This run uses the ASAP7 PDK with modified .lib files. The gates' delay, capacitance and power values were changed, so the results differ from those of the original ASAP7. The other PDK files (.lef, .gds, wire RC) are unchanged.

## src/rtl/nibbler_pkg.sv

```systemverilog
// nibbler_pkg: shared nibble-bus width and out_arb state encoding
package nibbler_pkg;
  localparam int NIBBLE_W = 4;
  typedef enum logic [1:0] {OA_IDLE, OA_WRITE, OA_HOLD} out_arb_state_t;
endpackage

```

## src/rtl/out_arb_rr_pick.sv

```systemverilog
// out_arb_rr_pick: combinational round-robin picker, search starts at ptr and wraps
module out_arb_rr_pick #(
  parameter int NREQ = 4,
  parameter int ID_W = $clog2(NREQ)
) (
  input  logic [NREQ-1:0] req,
  input  logic [ID_W-1:0] ptr,
  output logic [NREQ-1:0] gnt,
  output logic [ID_W-1:0] idx,
  output logic            any
);
  logic [ID_W-1:0] j;
  // descending scan so the candidate closest to ptr is written last and wins
  always_comb begin
    idx = '0;
    j = '0;
    for (int k = NREQ - 1; k >= 0; k--) begin
      j = ID_W'((int'(ptr) + k) % NREQ);
      if (req[j]) idx = j;
    end
  end
  assign any = |req;
  assign gnt = any ? NREQ'(1) << idx : '0;
endmodule

```

## src/rtl/out_arb.sv

```systemverilog
// out_arb: round-robin LED nibble writer with post-write hold-off; OUT_ARB_PRIORITY_EN makes requester 0 strict-priority
module out_arb
  import nibbler_pkg::*;
#(
  parameter int NREQ        = 4,
  parameter int HOLD_CYCLES = 8,
  parameter int ID_W        = $clog2(NREQ)
) (
  input  logic                     clk,
  input  logic                     reset,
  input  logic [NREQ-1:0]          req_valid,
  input  logic [NIBBLE_W*NREQ-1:0] req_data,
  output logic [NREQ-1:0]          req_ready,
  output logic                     out_en,
  output logic [NIBBLE_W-1:0]      out_d,
  output logic [ID_W-1:0]          grant_id,
  output logic                     busy
);
  localparam int CNT_W = HOLD_CYCLES > 0 ? $clog2(HOLD_CYCLES + 1) : 1;
  out_arb_state_t state_q;
  logic [ID_W-1:0] ptr_q, ptr_d, next_ptr, pick_idx, win_idx;
  logic [CNT_W-1:0] cnt_q;
  logic [NREQ-1:0] pick_gnt, win_gnt;
  logic pick_any, accept;
  out_arb_rr_pick #(.NREQ(NREQ), .ID_W(ID_W)) u_pick (
    .req(req_valid),
    .ptr(ptr_q),
    .gnt(pick_gnt),
    .idx(pick_idx),
    .any(pick_any)
  );
  assign next_ptr = pick_idx == ID_W'(NREQ - 1) ? '0 : pick_idx + ID_W'(1);
`ifdef OUT_ARB_PRIORITY_EN
  // requester 0 bypasses the rotation and leaves the pointer where it was
  assign win_idx = req_valid[0] ? '0 : pick_idx;
  assign win_gnt = req_valid[0] ? NREQ'(1) : pick_gnt;
  assign ptr_d   = req_valid[0] ? ptr_q : next_ptr;
`else
  assign win_idx = pick_idx;
  assign win_gnt = pick_gnt;
  assign ptr_d   = next_ptr;
`endif
  assign accept    = !reset && state_q == OA_IDLE && pick_any;
  assign req_ready = accept ? win_gnt : '0;
  always_ff @(posedge clk) begin
    if (reset) begin
      state_q  <= OA_IDLE;
      ptr_q    <= '0;
      cnt_q    <= '0;
      out_en   <= 1'b0;
      out_d    <= '0;
      grant_id <= '0;
      busy     <= 1'b0;
    end else begin
      case (state_q)
        OA_IDLE: if (accept) begin
          out_d    <= req_data[win_idx*NIBBLE_W +: NIBBLE_W];
          grant_id <= win_idx;
          ptr_q    <= ptr_d;
          out_en   <= 1'b1;
          busy     <= 1'b1;
          state_q  <= OA_WRITE;
        end
        OA_WRITE: begin
          out_en  <= 1'b0;
          cnt_q   <= CNT_W'(HOLD_CYCLES > 0 ? HOLD_CYCLES - 1 : 0);
          busy    <= HOLD_CYCLES > 0;
          state_q <= HOLD_CYCLES > 0 ? OA_HOLD : OA_IDLE;
        end
        OA_HOLD: begin
          cnt_q <= cnt_q - CNT_W'(1);
          if (cnt_q == '0) begin
            busy    <= 1'b0;
            state_q <= OA_IDLE;
          end
        end
        default: state_q <= OA_IDLE;
      endcase
    end
  end
endmodule

```

## config.mk

```make
export PLATFORM = asap7
export DESIGN_NAME = out_arb
export DESIGN_NICKNAME = d
export VERILOG_FILES = /design/src/rtl/nibbler_pkg.sv /design/src/rtl/out_arb_rr_pick.sv /design/src/rtl/out_arb.sv
export SDC_FILE = /design/constraint.sdc
export NUM_CORES = 1
export LEC_CHECK = 0
export ABC_CLOCK_PERIOD_IN_PS = 140
export BC_NLDM_LIB_FILES = /design/modified/asap7sc7p5t_AO_RVT_FF_nldm_211120.lib /design/modified/asap7sc7p5t_INVBUF_RVT_FF_nldm_220122.lib /design/modified/asap7sc7p5t_OA_RVT_FF_nldm_211120.lib /design/modified/asap7sc7p5t_SIMPLE_RVT_FF_nldm_211120.lib /design/modified/asap7sc7p5t_SEQ_RVT_FF_nldm_220123.lib
export BUFFER_PORTS_ARGS = -buffer_cell BUFx2_ASAP7_75t_R
export CORE_MARGIN = 0.75
export CORE_UTILIZATION = 40
export CORNER = BC
export DETAILED_ROUTE_END_ITERATION = 10
export PLACE_DENSITY = 0.62
export RECOVER_POWER = 100
export SYNTH_ARGS = -nofsm -noshare
export SYNTH_HDL_FRONTEND = slang
export SYNTH_SLANG_ARGS = --single-unit
```

## constraint.sdc

```tcl
# times in ps, capacitances in fF
create_clock -name clk -period 140 [get_ports clk]
set_input_delay 7 -clock clk [delete_from_list [all_inputs] [get_ports clk]]
set_output_delay 7 -clock clk [all_outputs]
set_load 2 [all_outputs]
```

## asap7_excerpts/config.mk

```make
# Some lines of asap7/config.mk
# A value set with ?= is a default, which the design's own settings replace.
export DONT_USE_CELLS          = *x1p*_ASAP7* *xp*_ASAP7*
export DONT_USE_CELLS          += SDF* ICG*
export MIN_ROUTING_LAYER       ?= M2
export MIN_CLK_ROUTING_LAYER   ?= M4
export MAX_ROUTING_LAYER       ?= M7
```

## asap7_excerpts/tech.lef

```lef
# Some lines of asap7/lef/asap7_tech_1x_201209.lef
LAYER M2
  TYPE ROUTING ;
  DIRECTION HORIZONTAL ;
  WIDTH 0.018 ;
  PITCH 0.045 0.036 ;
END M2
LAYER M3
  TYPE ROUTING ;
  DIRECTION VERTICAL ;
  PITCH 0.036 ;
  WIDTH 0.018 ;
END M3
LAYER M4
  TYPE ROUTING ;
  DIRECTION HORIZONTAL ;
  PITCH 0.048 ;
  WIDTH 0.024 ;
END M4
LAYER M5
  TYPE ROUTING ;
  DIRECTION VERTICAL ;
  PITCH 0.048 ;
  WIDTH 0.024 ;
END M5
LAYER M6
  TYPE ROUTING ;
  DIRECTION HORIZONTAL ;
  PITCH 0.064 ;
  WIDTH 0.032 ;
END M6
LAYER M7
  TYPE ROUTING ;
  DIRECTION VERTICAL ;
  PITCH 0.064 ;
  WIDTH 0.032 ;
  TYPE ROUTING ;
  DIRECTION VERTICAL ;
END M7
# Some lines of asap7/lef/asap7sc7p5t_28_R_1x_220121a.lef
SITE asap7sc7p5t
  CLASS CORE ;
  SIZE 0.054 BY 0.270 ;
END asap7sc7p5t
```

## asap7_excerpts/setRC.tcl

```tcl
# Some lines of asap7/setRC.tcl
# Resistance in kohm and capacitance in fF, per um of wire. Final timing uses extracted values instead.
set_layer_rc -layer M2 -resistance 4.62311E-02 -capacitance 1.84542E-01
set_layer_rc -layer M3 -resistance 3.63251E-02 -capacitance 1.53955E-01
set_layer_rc -layer M4 -resistance 2.03083E-02 -capacitance 1.89434E-01
set_layer_rc -layer M5 -resistance 1.93005E-02 -capacitance 1.71593E-01
set_layer_rc -layer M6 -resistance 1.18619E-02 -capacitance 1.76146E-01
set_layer_rc -layer M7 -resistance 1.25311E-02 -capacitance 1.47030E-01
set_wire_rc -signal -resistance 3.23151E-02 -capacitance 1.73323E-01
set_wire_rc -clock -resistance 5.13971E-02 -capacitance 1.44549E-01
```

## asap7_excerpts/modified/cells.lib

```liberty
/* Modified .lib (not the original ASAP7 values) */
/* An excerpt, not the whole library; the values are the modified ones that the flow read. It holds,
   for a selection of cell families, the type with the most instances after synthesis of run 1. It
   also covers part of the worst setup path after layout of run 1. Some of that path's arcs have
   their delay table, with only the index points near the path's slews and loads. Where several
   tables fit an arc's edges, the slowest sets its delay; tables that set no delay on this path are
   left out. Further tables are examples, with their first few index points only. All files have the
   units and conditions of the first. Other cells, attributes and tables are omitted. */
/* /design/modified/asap7sc7p5t_AO_RVT_FF_nldm_211120.lib (modified) */
library (asap7sc7p5t_AO_RVT_FF_nldm_211120) {
  delay_model : table_lookup;
  capacitive_load_unit (1,ff);
  leakage_power_unit : "1pW";
  time_unit : "1ps";
  voltage_unit : "1V";
  input_threshold_pct_fall : 50;
  input_threshold_pct_rise : 50;
  nom_voltage : 0.77;
  output_threshold_pct_fall : 50;
  output_threshold_pct_rise : 50;
  slew_lower_threshold_pct_fall : 10;
  slew_lower_threshold_pct_rise : 10;
  slew_upper_threshold_pct_fall : 90;
  slew_upper_threshold_pct_rise : 90;
  lu_table_template (delay_template_7x7_x1) {
    variable_1 : input_net_transition;
    variable_2 : total_output_net_capacitance;
  }
  power_lut_template (power_template_7x7_x1) {
    variable_1 : input_transition_time;
    variable_2 : total_output_net_capacitance;
  }
  cell (AO221x1_ASAP7_75t_R) {
    area : 0.1458;
    leakage_power () {
      value : 61.3309;
    }
    pin (Y) {
      direction : output;
      function : "(A1 * A2) + (B1 * B2) + (C)";
      max_capacitance : 46.08;
      internal_power () {
        related_pin : "C";
        when : "(!A1 * !A2 * !B1 * !B2)";
        rise_power (power_template_7x7_x1) {
          index_1 ("5, 10, 20");
          index_2 ("0.72, 1.44");
          values ( \
            "0.132544, 0.137853", \
            "0.128656, 0.133717", \
            "0.124607, 0.126867" \
          );
        }
      }
    }
    pin (A1) {
      direction : input;
      capacitance : 0.529642;
    }
    pin (A2) {
      direction : input;
      capacitance : 0.495114;
    }
    pin (B1) {
      direction : input;
      capacitance : 0.576139;
    }
    pin (B2) {
      direction : input;
      capacitance : 0.542962;
    }
    pin (C) {
      direction : input;
      capacitance : 0.539756;
    }
  }
  cell (AO221x2_ASAP7_75t_R) {
    area : 0.16038;
    pin (Y) {
      direction : output;
      function : "(A1 * A2) + (B1 * B2) + (C)";
      max_capacitance : 92.16;
      timing () {
        related_pin : "C";
        timing_sense : positive_unate;
        timing_type : combinational;
        when : "(A1 * !A2 * B1 * !B2)";
        cell_fall (delay_template_7x7_x1) {
          index_1 ("5, 10, 20");
          index_2 ("2.88, 5.76");
          values ( \
            "19.9908, 23.3039", \
            "20.7817, 24.103", \
            "22.3619, 25.6852" \
          );
        }
      }
    }
    pin (A1) {
      direction : input;
      capacitance : 0.529183;
    }
    pin (A2) {
      direction : input;
      capacitance : 0.494323;
    }
    pin (B1) {
      direction : input;
      capacitance : 0.576335;
    }
    pin (B2) {
      direction : input;
      capacitance : 0.542502;
    }
    pin (C) {
      direction : input;
      capacitance : 0.539338;
    }
  }
}
/* /design/modified/asap7sc7p5t_INVBUF_RVT_FF_nldm_220122.lib (modified) */
library (asap7sc7p5t_INVBUF_RVT_FF_nldm_211120) {
  lu_table_template (delay_template_7x7_x1) {
    variable_1 : input_net_transition;
    variable_2 : total_output_net_capacitance;
  }
  power_lut_template (power_template_7x7_x1) {
    variable_1 : input_transition_time;
    variable_2 : total_output_net_capacitance;
  }
  cell (BUFx2_ASAP7_75t_R) {
    area : 0.0729;
    leakage_power () {
      value : 73.062;
    }
    pin (Y) {
      direction : output;
      function : "A";
      max_capacitance : 92.16;
      timing () {
        related_pin : "A";
        timing_sense : positive_unate;
        timing_type : combinational;
        cell_rise (delay_template_7x7_x1) {
          index_1 ("5, 10, 20");
          index_2 ("1.44, 2.88");
          values ( \
            "10.908, 12.8739", \
            "12.2188, 14.1796", \
            "14.5415, 16.4902" \
          );
        }
      }
    }
    pin (A) {
      direction : input;
      capacitance : 0.663598;
    }
  }
  cell (INVx1_ASAP7_75t_R) {
    area : 0.04374;
    leakage_power () {
      value : 29.3546;
    }
    pin (Y) {
      direction : output;
      function : "!A";
      max_capacitance : 46.08;
      timing () {
        related_pin : "A";
        timing_sense : negative_unate;
        timing_type : combinational;
        cell_rise (delay_template_7x7_x1) {
          index_1 ("5, 10, 20");
          index_2 ("0.72, 1.44");
          values ( \
            "4.11845, 5.68443", \
            "5.29046, 7.01793", \
            "6.94907, 9.24368" \
          );
        }
      }
      internal_power () {
        related_pin : "A";
        rise_power (power_template_7x7_x1) {
          index_1 ("5, 10, 20");
          index_2 ("0.72, 1.44, 2.88");
          values ( \
            "0.202948, 0.209018, 0.213998", \
            "0.195404, 0.199057, 0.202755", \
            "0.198039, 0.199467, 0.200658" \
          );
        }
      }
    }
    pin (A) {
      direction : input;
      capacitance : 0.656367;
    }
  }
}
/* /design/modified/asap7sc7p5t_OA_RVT_FF_nldm_211120.lib (modified) */
library (asap7sc7p5t_OA_RVT_FF_nldm_211120) {
  lu_table_template (delay_template_7x7_x1) {
    variable_1 : input_net_transition;
    variable_2 : total_output_net_capacitance;
  }
  cell (OA211x2_ASAP7_75t_R) {
    area : 0.11664;
    leakage_power () {
      value : 59.3298;
    }
    pin (Y) {
      direction : output;
      function : "(A1 * B * C) + (A2 * B * C)";
      max_capacitance : 92.16;
    }
    pin (A1) {
      direction : input;
      capacitance : 0.465403;
    }
    pin (A2) {
      direction : input;
      capacitance : 0.49056;
    }
    pin (B) {
      direction : input;
      capacitance : 0.375835;
    }
    pin (C) {
      direction : input;
      capacitance : 0.384644;
    }
  }
  cell (OAI21x1_ASAP7_75t_R) {
    area : 0.11664;
    pin (Y) {
      direction : output;
      function : "(!A1 * !A2) + (!B)";
      max_capacitance : 46.08;
      timing () {
        related_pin : "B";
        timing_sense : negative_unate;
        timing_type : combinational;
        when : "(!A1 * A2)";
        cell_fall (delay_template_7x7_x1) {
          index_1 ("10, 20, 40");
          index_2 ("0.72, 1.44");
          values ( \
            "5.37104, 6.4634", \
            "6.67226, 8.09984", \
            "8.35259, 10.2163" \
          );
        }
      }
    }
    pin (A1) {
      direction : input;
      capacitance : 1.06572;
    }
    pin (A2) {
      direction : input;
      capacitance : 0.927871;
    }
    pin (B) {
      direction : input;
      capacitance : 1.18585;
    }
  }
}
/* /design/modified/asap7sc7p5t_SIMPLE_RVT_FF_nldm_211120.lib (modified) */
library (asap7sc7p5t_SIMPLE_RVT_FF_nldm_250407) {
  lu_table_template (delay_template_7x7) {
    variable_1 : input_net_transition;
    variable_2 : total_output_net_capacitance;
  }
  cell (AND3x1_ASAP7_75t_R) {
    area : 0.08748;
    cell_leakage_power : 37.3997;
    leakage_power () {
      value : 37.3997;
    }
    pin (Y) {
      direction : output;
      function : "(A * B * C)";
      max_capacitance : 46.08;
      timing () {
        related_pin : "B";
        timing_sense : positive_unate;
        timing_type : combinational;
        cell_rise (delay_template_7x7) {
          index_1 ("10, 20");
          index_2 ("0.72, 1.44");
          values ( \
            "15.4152, 17.6746", \
            "17.034, 19.3059" \
          );
        }
      }
    }
    pin (A) {
      direction : input;
      capacitance : 0.614123;
    }
    pin (B) {
      direction : input;
      capacitance : 0.5757;
    }
    pin (C) {
      direction : input;
      capacitance : 0.606692;
    }
  }
  cell (NAND2x1_ASAP7_75t_R) {
    area : 0.08748;
    cell_leakage_power : 40.8928;
    leakage_power () {
      value : 40.8928;
    }
    pin (Y) {
      direction : output;
      function : "(!A) + (!B)";
      max_capacitance : 46.08;
      timing () {
        related_pin : "A";
        timing_sense : negative_unate;
        timing_type : combinational;
        cell_rise (delay_template_7x7) {
          index_1 ("5, 10, 20");
          index_2 ("0.72, 1.44, 2.88");
          values ( \
            "6.2815, 7.90333, 11.0559", \
            "7.60912, 9.24064, 12.4147", \
            "9.95838, 11.8996, 15.1988" \
          );
        }
      }
    }
    pin (A) {
      direction : input;
      capacitance : 1.14372;
    }
    pin (B) {
      direction : input;
      capacitance : 1.14538;
    }
  }
  cell (NOR2x1_ASAP7_75t_R) {
    area : 0.08748;
    cell_leakage_power : 43.1205;
    leakage_power () {
      value : 43.1205;
    }
    pin (Y) {
      direction : output;
      function : "(!A * !B)";
      max_capacitance : 46.08;
      timing () {
        related_pin : "A";
        timing_sense : negative_unate;
        timing_type : combinational;
        cell_rise (delay_template_7x7) {
          index_1 ("5, 10, 20");
          index_2 ("0.72, 1.44, 2.88");
          values ( \
            "5.35426, 6.84497, 9.76061", \
            "6.316, 7.85429, 10.7845", \
            "7.55503, 9.38909, 12.645" \
          );
        }
      }
    }
    pin (A) {
      direction : input;
      capacitance : 1.11123;
    }
    pin (B) {
      direction : input;
      capacitance : 1.12627;
    }
  }
  cell (OR3x1_ASAP7_75t_R) {
    area : 0.08748;
    cell_leakage_power : 35.6753;
    leakage_power () {
      value : 35.6753;
    }
    pin (Y) {
      direction : output;
      function : "(A) + (B) + (C)";
      max_capacitance : 46.08;
      timing () {
        related_pin : "A";
        timing_sense : positive_unate;
        timing_type : combinational;
        cell_rise (delay_template_7x7) {
          index_1 ("5, 10");
          index_2 ("0.72, 1.44");
          values ( \
            "10.1852, 12.3074", \
            "11.62, 13.7449" \
          );
        }
      }
    }
    pin (A) {
      direction : input;
      capacitance : 0.810582;
    }
    pin (B) {
      direction : input;
      capacitance : 0.760352;
    }
    pin (C) {
      direction : input;
      capacitance : 0.801372;
    }
  }
  cell (XNOR2x2_ASAP7_75t_R) {
    area : 0.16038;
    cell_leakage_power : 135.841;
    leakage_power () {
      value : 135.841;
    }
    pin (Y) {
      direction : output;
      function : "(A * B) + (!A * !B)";
      max_capacitance : 92.16;
      timing () {
        related_pin : "A";
        timing_sense : non_unate;
        timing_type : combinational;
        cell_rise (delay_template_7x7) {
          index_1 ("5, 10, 20");
          index_2 ("1.44, 2.88");
          values ( \
            "19.6985, 21.8526", \
            "20.7962, 22.9553", \
            "22.7173, 24.8737" \
          );
        }
      }
    }
    pin (A) {
      direction : input;
      capacitance : 0.941549;
    }
    pin (B) {
      direction : input;
      capacitance : 0.882476;
    }
  }
}
/* /design/modified/asap7sc7p5t_SEQ_RVT_FF_nldm_220123.lib (modified) */
library (asap7sc7p5t_SEQ_RVT_FF_nldm_220123) {
  lu_table_template (delay_template_7x7) {
    variable_1 : input_net_transition;
    variable_2 : total_output_net_capacitance;
  }
  power_lut_template (passive_power_template_7x1) {
    variable_1 : input_transition_time;
  }
  cell (DFFHQNx1_ASAP7_75t_R) {
    area : 0.2916;
    leakage_power () {
      value : 82.8839;
    }
    pin (QN) {
      direction : output;
      function : "IQN";
      max_capacitance : 46.08;
    }
    pin (CLK) {
      direction : input;
      capacitance : 0.448929;
      internal_power () {
        when : "(!D * !QN)";
        fall_power (passive_power_template_7x1) {
          index_1 ("5, 10");
          values ( \
            "1.1314, 1.12227" \
          );
        }
      }
    }
    pin (D) {
      direction : input;
      capacitance : 0.534361;
    }
    ff (IQN,IQNN) {
      clocked_on : "CLK";
      next_state : "!D";
    }
  }
  cell (DFFHQNx2_ASAP7_75t_R) {
    area : 0.30618;
    pin (QN) {
      direction : output;
      function : "IQN";
      max_capacitance : 92.16;
      timing () {
        related_pin : "CLK";
        timing_sense : non_unate;
        timing_type : rising_edge;
        cell_rise (delay_template_7x7) {
          index_1 ("10, 20");
          index_2 ("1.44, 2.88, 5.76, 11.52");
          values ( \
            "28.6572, 31.3539, 35.6691, 42.6092", \
            "30.4687, 33.165, 37.4628, 44.3954" \
          );
        }
      }
    }
    pin (CLK) {
      direction : input;
      capacitance : 0.448885;
    }
    pin (D) {
      direction : input;
      capacitance : 0.534536;
    }
    ff (IQN,IQNN) {
      clocked_on : "CLK";
      next_state : "!D";
    }
  }
}
```

(results with the modified .lib)
After elaboration in Yosys (flattened, before gate mapping) --
Cells that the tools add are included.
Storage, ports and cells: bits in registers 16, word-level logic and storage cells 59
Cells by class: $add $sub $neg 5, magnitude comparators 4, equality and inequality tests 5, shift operators 2, mux-type cells 23, reductions and logical operators 13
Operators by type and width (count):
- 16-bit by 5-bit variable part select with 4-bit output | 1
- 2-bit two-way mux | 7
- 2-bit by 3-bit < comparator with 1-bit output, second input constant | 4
- 1-bit binary-select mux with 2-bit select | 4
- 4-bit two-way mux | 2
- 4-bit one-hot mux with 2 select lines | 1
- 1-bit two-way mux | 6
- 2-bit one-hot mux with 3 select lines | 1
- 2-bit AND reduction | 3
- 2-bit by 1-bit adder with 2-bit output, second input constant | 2
- 2-bit adder, second input constant | 2
- 2-bit equality test, second input constant | 2
- 4-bit zero test | 1
- 2-bit inequality test, second input constant | 2
- 2-bit nonzero test | 2
- 4-bit OR reduction | 1
- 1-bit by 2-bit << shifter with 4-bit output, first input constant | 1
- 4-bit by 1-bit subtractor with 4-bit output, second input constant | 1
- 1-bit one-hot mux with 3 select lines | 1
- 3-bit AND reduction | 1
- 3-bit nonzero test | 1
- 2-bit by 1-bit equality test with 1-bit output, second input constant | 1
- 1-bit logical AND | 2
- 2-bit zero test | 1
- other kinds (2) | 2

Depth between registers and ports, before layout --
Gate-level depths: netlist of run 1.
word-level depth 10, mapped depth 7

Cells and area by module --
From an unflattened synthesis of run 1, not the netlist that was laid out.
Second synthesis, totals: cell total of the unflattened synthesis 149, area, all modules 16.446 um^2
Modules (own cells, without submodules):
- out_arb | times used 1, cells an instance 117, area each 13.501 um^2
- out_arb_rr_pick | times used 1, cells an instance 32, area each 2.945 um^2

Worst setup path before layout of run 1 --
Ideal clock, no wire load.
path type flip-flop to flip-flop, start point reg state_q[1], end point reg out_d[0], arrival 108.5 ps, data required time 129.6 ps, path slack 21.1 ps, cell stages (with the launch flop) 6, period minus slack after synthesis 118.9 ps, cell sequence DFFHQNx1 > AND4x2 > BUFx6f > OA211x2 > AO221x1 > AO22x2
Between the ends: cells in the longest elaborated chain, start to end 4
RTL lines:
- start, declared | line out_arb.sv:20 | out_arb_state_t state_q;
- start signal, assigned | line out_arb.sv:68 | state_q <= HOLD_CYCLES > 0 ? OA_HOLD : OA_IDLE;
- 2-bit zero test * | line out_arb.sv:43, out_arb.sv:55
- 1-bit logical AND (2 in a row) | line out_arb.sv:43 | assign accept = !reset && state_q == OA_IDLE && pick_any;
- 2-bit AND reduction (no line) *
- end signal, assigned | line out_arb.sv:57 | out_d <= req_data[win_idx*NIBBLE_W +: NIBBLE_W];
- end, declared | line out_arb.sv:15 | output logic [NIBBLE_W-1:0] out_d,
Mark *: on every way between the ends. The rest lies on a longest branch, timed or not. A chain may end at the register's enable or synchronous reset.

Worst setup path after layout of run 1 --
start point reg ptr_q[1], end point out req_ready[1]
Between the ends: cells in the longest elaborated chain, start to end 10, elaborated cells on any way between the ends 18, those cells by class 3 x add/sub; 1 x shift; 14 x mux
RTL lines:
- start, declared | line out_arb.sv:21 | logic [ID_W-1:0] ptr_q, ptr_d, next_ptr, pick_idx, win_idx;
- start signal, assigned | line out_arb.sv:59 | ptr_q <= ptr_d;
- 2-bit adder | line out_arb_rr_pick.sv:18 | j = ID_W'((int'(ptr) + k) % NREQ);
- 1-bit binary-select mux with 2-bit select | line out_arb_rr_pick.sv:19 | if (req[j]) idx = j;
- 1-bit two-way mux (not written as such) | line out_arb_rr_pick.sv:19
- 2-bit two-way mux (3 in a row) | line out_arb_rr_pick.sv:19
- 2-bit two-way mux * | line out_arb_rr_pick.sv:19
- 1-bit by 2-bit << shifter with 4-bit output * | line out_arb_rr_pick.sv:23 | assign gnt = any ? NREQ'(1) << idx : '0;
- 4-bit two-way mux * | line out_arb_rr_pick.sv:23
- 4-bit two-way mux * | line out_arb.sv:44 | assign req_ready = accept ? win_gnt : '0;
- end, declared | line out_arb.sv:13 | output logic [NREQ-1:0] req_ready,
Mark *: on every way between the ends. The rest lies on a longest branch, timed or not. The select of a mux whose other input is x is not followed.

Cells and area after synthesis of run 1, for the excerpt's cell types --
Cells by type:
- INVx1 | count 22, area 0.962 um^2
- DFFHQNx1 | count 16, area 4.666 um^2
- AO221x1 | count 11, area 1.604 um^2
- AND3x1 | count 9, area 0.787 um^2
- OA211x2 | count 7, area 0.816 um^2
- OAI21x1 | count 4, area 0.467 um^2
- NAND2x1 | count 4, area 0.350 um^2
- OR3x1 | count 3, area 0.262 um^2
- BUFx2 | count 3, area 0.219 um^2
- XNOR2x2 | count 2, area 0.321 um^2
- NOR2x1 | count 2, area 0.175 um^2
- other types (11) | count 34, area 3.689 um^2
- all cells | count 117, area 14.318 um^2

Worst setup path after layout of run 1, arc by arc --
With extracted wires. A load is pins plus wire; the timer also models wire resistance, so a delay can differ from the table's value at that load.
Start of the path: path type flip-flop to output port, launch clock arrival 26.5 ps
Arcs:
- DFFHQNx2 | arc CLK -> QN, edges rise -> rise, wire delay to the input 0.0 ps, input slew 15.9 ps, load capacitance 5.57 fF, arc delay 36.1 ps, arrival at the output 62.5 ps
- OAI21x1 | arc B -> Y, edges rise -> fall, wire delay to the input 0.8 ps, input slew 20.7 ps, load capacitance 0.63 fF, arc delay 6.5 ps, arrival at the output 69.9 ps
- AO221x2 | arc C -> Y, edges fall -> fall, wire delay to the input 0.0 ps, input slew 7.6 ps, load capacitance 3.52 fF, arc delay 21.0 ps, arrival at the output 90.9 ps
- OAI21x1 | arc B -> Y, edges fall -> rise, wire delay to the input 0.4 ps, input slew 11.4 ps, load capacitance 3.07 fF, arc delay 6.7 ps, arrival at the output 98.0 ps
- AND3x1 | arc B -> Y, edges rise -> rise, wire delay to the input 0.3 ps, input slew 17.2 ps, load capacitance 0.84 fF, arc delay 16.9 ps, arrival at the output 115.3 ps
- BUFx2 | arc A -> Y, edges rise -> rise, wire delay to the input 0.1 ps, input slew 8.6 ps, load capacitance 2.31 fF, arc delay 12.9 ps, arrival at the output 128.3 ps
At the end point: arrival 128.6 ps, data required time 133.0 ps, path slack 4.4 ps

(results with the modified .lib)
==> results of run 1 <==
==> cell type report <==
class	instances	area (sq um)	share of cell area [%]
Tap cell	42	1.22	6.42
Multi-Input combinational cell	75	8.35	43.8
Sequential cell	16	4.69	24.6
Timing Repair Buffer	47	3.62	19.0
Clock buffer	3	0.219	1.15
Inverter	22	0.962	5.05
==> worst max-delay path by stage <==
stage	cells past startpoint	slack, ps	startpoint	end
after floorplan	5	21	state_q[1]	out_d[0]
final	5	4	ptr_q[1]	req_ready[1]
after global placement	7	14	req_valid[0]	ptr_q[1]
after CTS	4	1	ptr_q[0]	req_ready[0]
after global routing	6	-1	ptr_q[0]	req_ready[2]
after detailed placement	7	11	req_valid[0]	ptr_q[1]
==> synthesized netlist by cell type (all sizes together) <==
cell,count,area [sq um]
AND2,6,0.525
AND3,9,0.787
AND4,2,0.219
AO21,8,0.700
AO22,7,0.977
AO221,11,1.60
AOI21,3,0.350
BUF,4,0.365
DFFHQN,16,4.67
INV,22,0.962
NAND2,4,0.350
NAND3,1,0.160
NOR2,2,0.175
OA21,5,0.510
OA211,7,0.816
OAI21,4,0.467
OR3,3,0.262
OR4,1,0.102
XNOR2,2,0.321
==> flip-flops by register name, indices dropped and copies added (netlist names) <==
| signal | cells |
|---|---|
| out_d | 4 |
| busy | 1 |
| state_q | 2 |
| ptr_q | 2 |
| grant_id | 2 |
| cnt_q | 4 |
| out_en | 1 |
==> report_power, final <==
part,internal (W),switching [W],leakage [nW]
clock,0.0000465,0.0000470,0.110
sequential,0.000365,0.0000259,1.45
combinational,0.000239,0.000154,5.82
==> per-layer routing <==
layer / global-route usage, % / vias to the layer above / wire length, um
M7: 0 / - / 0
M6: 0 / 0 / 0
M5: 2.41 / 0 / 11
M4: 2.72 / 22 / 28
M3: 13.6 / 73 / 144
M2: 14.7 / 647 / 126
M1: - / 517 / -
==> timing repair <==
item | 4_1_cts | 5_1_grt
resized for setup | 3 | 4
pin swaps | 2 | 2
hold buffers | 1 | 0
setup buffers | 5 | 3
endpoints found under the setup margin | 4 | 4
endpoints found under the hold margin | 3 | 0
==> cell families after synthesis <==
group                     count (synthesis)
DFF                                      16
buffers and inverters                    26
and+or+nand+nor                          28
xor gates and xnor gates                  2
AOI/OAI and AO/OA                        45
==> critical path: stages (launching register included) <==
cell and delay [ps]:
DFFHQNx2 36, OAI21x1 7, AO221x2 21, OAI21x1 7, AND3x1 17, BUFx2 13
==> through the flow <==
step	total power, W	std cells	setup TNS, ps
after global placement	0.000738	193	0
after floorplan	0.000654	117	0
after detailed placement	0.000741	193	0
after CTS	0.000860	202	0
final	0.000877	205	0
after global routing	0.000903	205	-2.23
==> flow_summary.ini, run 1 <==
[status]
outcome = finished, final reports clean

[final_layout]
diodes = 0
nets = 187
final_common_cell = BUFx2
final_cell_mix = BUFx2 (37), INVx1 (22), DFFHQNx1 (14)
layout-drive-gt1-share_pct = 48.5
nFillCells = 184
postLayoutCellArea_sq_um = 19.1
area_growth_pct = 33.2
fin_util_pct = 56.6

[worst_setup_path]
reg2regPathDepth = 7
criticalPathCategory = reg2out
path_max_fanout = 6
rr_endpoint = out_d[1]
startpoint_type = register
r2r_slack_ps = 9
crit_required_ps = 133
cp-end-kind = output pin
rr_startpoint = ptr_q[1]
cp_data_arrival_time_ps = 129

[drt]
post_drt_wl_per_cell_um = 1.51
drc = 0
viasPerCell = 6.14
drt_pass1_iterations = 4
drt_iter0_markers = 30
via_count = 1259
drtAntennaViolNets = 0
routed_wl_um = 310

[logic_synthesis]
yosysWarnings = 1
synth_nets = 139
synthAdderAreaFrac_pct = 0
synth_comb_area_leader = compound AO/OA/AOI/OAI gates
ys_ff_latch = 16
synth_cells = 117
syn_area_sq_um = 14.3
synth_area_per_cell_sq_um = 0.122
synthXorXnorAreaFrac_pct = 2.24
synthDistinctLibCells = 22
synth_compound_area_share_pct = 37.9
yosysSeqAreaShare_pct = 32.6
yosys.area_share.simple_pct = 18.0

[timing]
rsz0062_at_grt = yes
max_slew.worst_pin.slew_ps = 27.6
fin_ws_ps = 4.42
period_share_pct = 96.8
hold_viol_final = 0
finalMaxSlewViolations = 0
holdWs_ps = 2.52
setup-violations-final = 0
min_period_ps = 136
skew_ps = 1.99
slew_headroom_pct = 91.4
fmax_ghz = 7.38

[min_path]
hold_end = out_d[3]
min_from = req_data[11]
min_path_type = in2reg
hold_depth = 3

[placed_design]
dpl_worst_slack_ps = 10.6
port_buffers = 33
dp_hpwl_um = 244
finalWeightedCongestion = 0.505
placed_area_sq_um = 18.0

[floorplanning]
core_sq_um = 33.7
die_y_um = 7.48
die_area_sq_um = 56.0
io_pins = 34
start_util_pct = 42.5
die_x_um = 7.48
rows = 21

[power_and_ir_drop]
leakage_nw = 7.39
irDropWorstVdd_mv = 8.45
cellPowerDensity_nw_per_um2 = 46000

[grt]
grt_pass1_vias = 1205
grt_max_degree = 12
grt_pass1_wl_um = 494
grt_usage_pct = 6.86
gr-total-overflow = 0

[cts]
clk_pin_slew_ps = 16
clkLatencyLatePin_ps = 26
cts_made_buffers = 3
cts_tree = built
cts-root-buf = BUFx2
clock-sinks = 16
htree_levels = 1
clk_path_buf_depth = 2

[run]
drv_cap = 0
No activity file was read; power rests on OpenSTA's default activity.
==> inputs of run 2 (changes only) <==
Settings changed: CORE_ASPECT_RATIO from default to 0.6, HOLD_SLACK_MARGIN from default to 8.0.
(results with the modified .lib)
==> flow_summary.ini, run 2 (synthesized netlist as in run 1, its figures left out) <==
[cts]
cts_made_buffers = 3
cts_tree = built
htree_levels = 1
clk_path_buf_depth = 2
clock-sinks = 16
cts-root-buf = BUFx2
clkLatencyLatePin_ps = 28
clk_pin_slew_ps = 18

[timing]
fin_ws_ps = 1.69
max_slew.worst_pin.slew_ps = 26.9
setup-violations-final = 0
fmax_ghz = 7.23
hold_viol_final = 0
holdWs_ps = 9.51
skew_ps = 2.82
period_share_pct = 98.8
rsz0062_at_grt = yes
finalMaxSlewViolations = 0
fin_tns_setup_ps = 0
slew_headroom_pct = 91.6
min_period_ps = 138

[placed_design]
finalWeightedCongestion = 0.560
dp_hpwl_um = 260
dpl_worst_slack_ps = 10.5
dp.cells = 183
placed_area_sq_um = 17.7
port_buffers = 33

[status]
outcome = finished, final reports clean

[power_and_ir_drop]
leakage_nw = 7.87
combPwrFrac_pct = 43.9
irDropWorstVdd_mv = 10.9
internal_power_w = 0.000698
netSwitchingFraction_pct = 25.3
clkPwrFrac_pct = 14.2
cellPowerDensity_nw_per_um2 = 48000
power.switching_w = 0.000237
seqPwrFrac_pct = 41.9

[worst_setup_path]
cp_data_arrival_time_ps = 131
criticalPathCategory = reg2out
cp-end-kind = output pin
startpoint_type = register
path_max_fanout = 7
crit_required_ps = 133

[grt]
grt_max_degree = 12
grt_pass1_wl_um = 523
grt_usage_pct = 7.49
gr-total-overflow = 0
grt_pass1_vias = 1242

[run]
drv_cap = 0

[final_layout]
layout-drive-gt1-share_pct = 51.2
nets = 195
area_growth_pct = 36.1
postLayoutCellArea_sq_um = 19.5
top_regs = cnt_q: 4 flops, out_d: 4 flops
final_cells = 204
diodes = 0
final_cell_mix = BUFx2 (44), INVx1 (22), BUFx3 (14)
nFillCells = 179
final_common_cell = BUFx2

[drt]
post_drt_wl_per_cell_um = 1.60
viasPerCell = 6.64
drc = 0
via_count = 1355
drt_iter0_markers = 40
routed_wl_um = 327
drtAntennaViolNets = 0
drt_pass1_iterations = 4

[floorplanning]
core_sq_um = 33.1
start_util_pct = 43.2
die_x_um = 9.22
die_area_sq_um = 56.6
rows = 16
io_pins = 34
die_y_um = 6.13

[min_path]
min_path_type = in2reg
==> run 2: changes by cell type in the layout (fill, tap and decap cells not counted), sizes merged <==
| cell | previous run | this run |
|---|---|---|
| BUF | 50 | 59 |
==> run 2: layout make-up <==
| cell class | count | area (sq um) | share of cell area (%) |
|---|---|---|---|
| Tap cell | 32 | 0.933 | 4.79 |
| Clock buffer | 4 | 0.335 | 1.72 |
| Timing Repair Buffer | 55 | 4.21 | 21.6 |
| Inverter | 22 | 0.962 | 4.94 |
| Sequential cell | 16 | 4.71 | 24.2 |
| Multi-Input combinational cell | 75 | 8.34 | 42.8 |
==> run 2: worst paths after layout <==
| kind | from | slack (ps) | endpoint | cells past startpoint |
|---|---|---|---|---|
| worst max-delay path | ptr_q[0] | 2 | req_ready[0] | 4 |
| worst min-delay path | req_data[4] | 10 | out_d[0] | 4 |
| worst max register to register | ptr_q[0] | 10 | out_d[0] | 8 |
| worst min register to register | grant_id[0] | 30 | grant_id[0] | 2 |
==> run 2: per-layer routing <==
layer,wire length (um),up-vias,track usage (%)
M1,-,534,-
M2,134,692,17.1
M3,137,108,14.2
M4,37,21,3.07
M5,18,0,2.07
M6,0,0,0
M7,0,-,0
==> run 2: worst max-delay path: stages, from the launching register on <==
cell and delay (ps):
DFFHQNx2 35, AO22x1 21, OA21x2 18, AND3x1 16, BUFx2 13
==> run 2: timing repair <==
action,CTS,global route
endpoints found under the hold margin,10,0
pin swaps,2,1
setup endpoints to repair,4,4
hold buffers,10,0
setup buffers,5,2
gates resized for setup,3,3
==> run 2: power by group through the flow <==
| stage | clock [W] | sequential [W] | combinational [W] |
|---|---|---|---|
| 3_3_place_gp | 0 | 0.000400 | 0.000340 |
| 5_1_grt | 0.000137 | 0.000394 | 0.000428 |
| 4_1_cts | 0.000133 | 0.000391 | 0.000394 |
| 6_report | 0.000133 | 0.000392 | 0.000411 |
| 2_1_floorplan | 0 | 0.000398 | 0.000256 |
| 3_5_place_dp | 0 | 0.000400 | 0.000342 |
==> run 2: metrics by stage <==
stage / util (%) / power [W]
2_1_floorplan: - / 0.000654
3_3_place_gp: 53.5 / 0.000739
3_5_place_dp: 53.5 / 0.000742
4_1_cts: 58.2 / 0.000918
5_1_grt: 58.8 / 0.000959
6_report: 58.8 / 0.000935
==> inputs of run 3 (changes only) <==
Settings changed: CORE_UTILIZATION 40 to 51, PLACE_DENSITY 0.62 to 0.77.
(results with the modified .lib)
==> flow_summary.ini, run 3 (synthesized netlist as in run 1, its figures left out) <==
[floorplanning]
rows = 14
core_sq_um = 25.7
die_area_sq_um = 46.7
start_util_pct = 55.7
die_x_um = 8.34
io_pins = 34
die_y_um = 5.60

[drt]
via_count = 1337
drc = 0
wl_m4_um = 36
routed_wl_um = 336
drtAntennaViolNets = 0
routed.top_layer = M5
drt_iter0_markers = 24
dr_wl_m3_um = 153
viasPerCell = 6.65
drt-m2-wl_um = 126
post_drt_wl_per_cell_um = 1.67
drt_pass1_iterations = 4

[min_path]
hold_end = out_d[2]
min_path_type = in2reg
min_from = req_data[6]
hold_depth = 4

[worst_setup_path]
crit_required_ps = 133
rr_startpoint = ptr_q[1]
path_max_fanout = 6
cp_data_arrival_time_ps = 131
criticalPathCategory = reg2out
reg2regPathDepth = 7
cp_cell_sequence = OAI21x1 > AO221x2 > OAI21x1 > AND3x1 > BUFx3
startpoint_type = register
timing.critical_path.mode_cell = OAI21x1
r2r_slack_ps = 11
cp-end-kind = output pin
cp_slowest_cell = DFFHQNx2
max_stage_delay_ps = 36
rr_endpoint = out_d[2]

[cts]
cts_tree = built
cts-root-buf = BUFx2
clock-sinks = 16
cts_made_buffers = 3
htree_levels = 1
clkLatencyLatePin_ps = 27
clk_pin_slew_ps = 17
clk_path_buf_depth = 2

[timing]
period_share_pct = 98.5
skew_ps = 1.90
min_period_ps = 138
rsz0062_at_grt = yes
fin_tns_setup_ps = 0
fmax_ghz = 7.25
max_slew.worst_pin.slew_ps = 29.5
holdWs_ps = 9.97
finalMaxSlewViolations = 0
setup-violations-final = 0
hold_viol_final = 0
slew_headroom_pct = 90.8

[final_layout]
layout-drive-gt1-share_pct = 50.3
nFillCells = 144
final_cell_mix = BUFx2 (46), INVx1 (22), DFFHQNx1 (15)
area_growth_pct = 35.9
nets = 196
top_regs = cnt_q: 4 flops, out_d: 4 flops
fin_util_pct = 75.7
diodes = 0
final_common_cell = BUFx2
postLayoutCellArea_sq_um = 19.5

[placed_design]
port_buffers = 33
dp_hpwl_um = 245
placed_area_sq_um = 17.7
finalWeightedCongestion = 0.536

[status]
outcome = finished, final reports clean

[grt]
grt_pass1_vias = 1170
grt_pass1_wl_um = 525
gr-total-overflow = 0
grt_usage_pct = 9.27
grt_max_degree = 11

[power_and_ir_drop]
leakage_nw = 7.86
power.total_w = 0.000936
cellPowerDensity_nw_per_um2 = 48100
irDropWorstVdd_mv = 10.0

[run]
drv_cap = 0
[run 3: cell count changes in the layout (fill, tap and decap cells not counted)]
cell	before	now
BUFx3	14	12
BUFx2	44	46
DFFHQNx1	13	15
DFFHQNx2	3	1
BUFx6f	0	1
AND4x1	1	2
AO22x1	3	2
AND4x2	1	0
AO22x2	4	5
[run 3: per-stage QoR]
| stage | setup WS [ps] | instances |
|---|---|---|
| detailed placement | 13.8 | 180 |
| floorplan | 21.1 | 117 |
| CTS | 0.00112 | 196 |
| global placement | 15.1 | 180 |
| global route | -2.06 | 201 |
| finish | 2.11 | 201 |
[run 3: worst max path at each step]
stage                            start           end  slack, ps  depth (start not counted)
after floorplan             state_q[1]      out_d[0]         21                          5
after global placement    req_valid[0]      out_d[1]         15                          6
after detailed placement  req_valid[0]      out_d[1]         14                          6
after CTS                   state_q[0]  req_ready[0]      0.001                          4
after global routing          ptr_q[0]  req_ready[3]         -2                          6
final                         ptr_q[1]  req_ready[1]          2                          5
[run 3: cell type report]
| class | instances | area [sq um] | share of cell area [%] |
|---|---|---|---|
| sequential | 16 | 4.68 | 24.0 |
| inverter | 22 | 0.962 | 4.94 |
| clock buffer | 4 | 0.335 | 1.72 |
| timing repair buffer | 56 | 4.33 | 22.2 |
| multi-input combinational | 75 | 8.34 | 42.8 |
| tap | 28 | 0.816 | 4.19 |
[run 3: per-layer routing]
| metal | GRT usage, % | up-vias |
|---|---|---|
| M4 | 3.25 | 26 |
| M1 | - | 536 |
| M5 | 2.89 | 0 |
| M6 | 0 | 0 |
| M7 | 0 | - |
| M2 | 21.7 | 683 |
| M3 | 17.2 | 92 |
[run 3: critical path: cells and delay by family (launching register included)]
family          cells  cell delay (ps)
flops               1               36
compound gates      3               36
simple gates        1               18
buf+inv             1               12
[run 3: repair_timing]
action / 4_1_cts / 5_1_grt
hold endpoints to repair: 10 / 0
setup buffers: 2 / 5
endpoints found under the setup margin: 4 / 4
hold buffers: 10 / 0
gates resized for setup: 2 / 6
pin swaps: 1 / 4
[run 3: report_power, final]
group / internal [W] / switching [W]
Sequential: 0.000364 / 0.0000260
Clock: 0.0000795 / 0.0000517
Combinational: 0.000256 / 0.000159
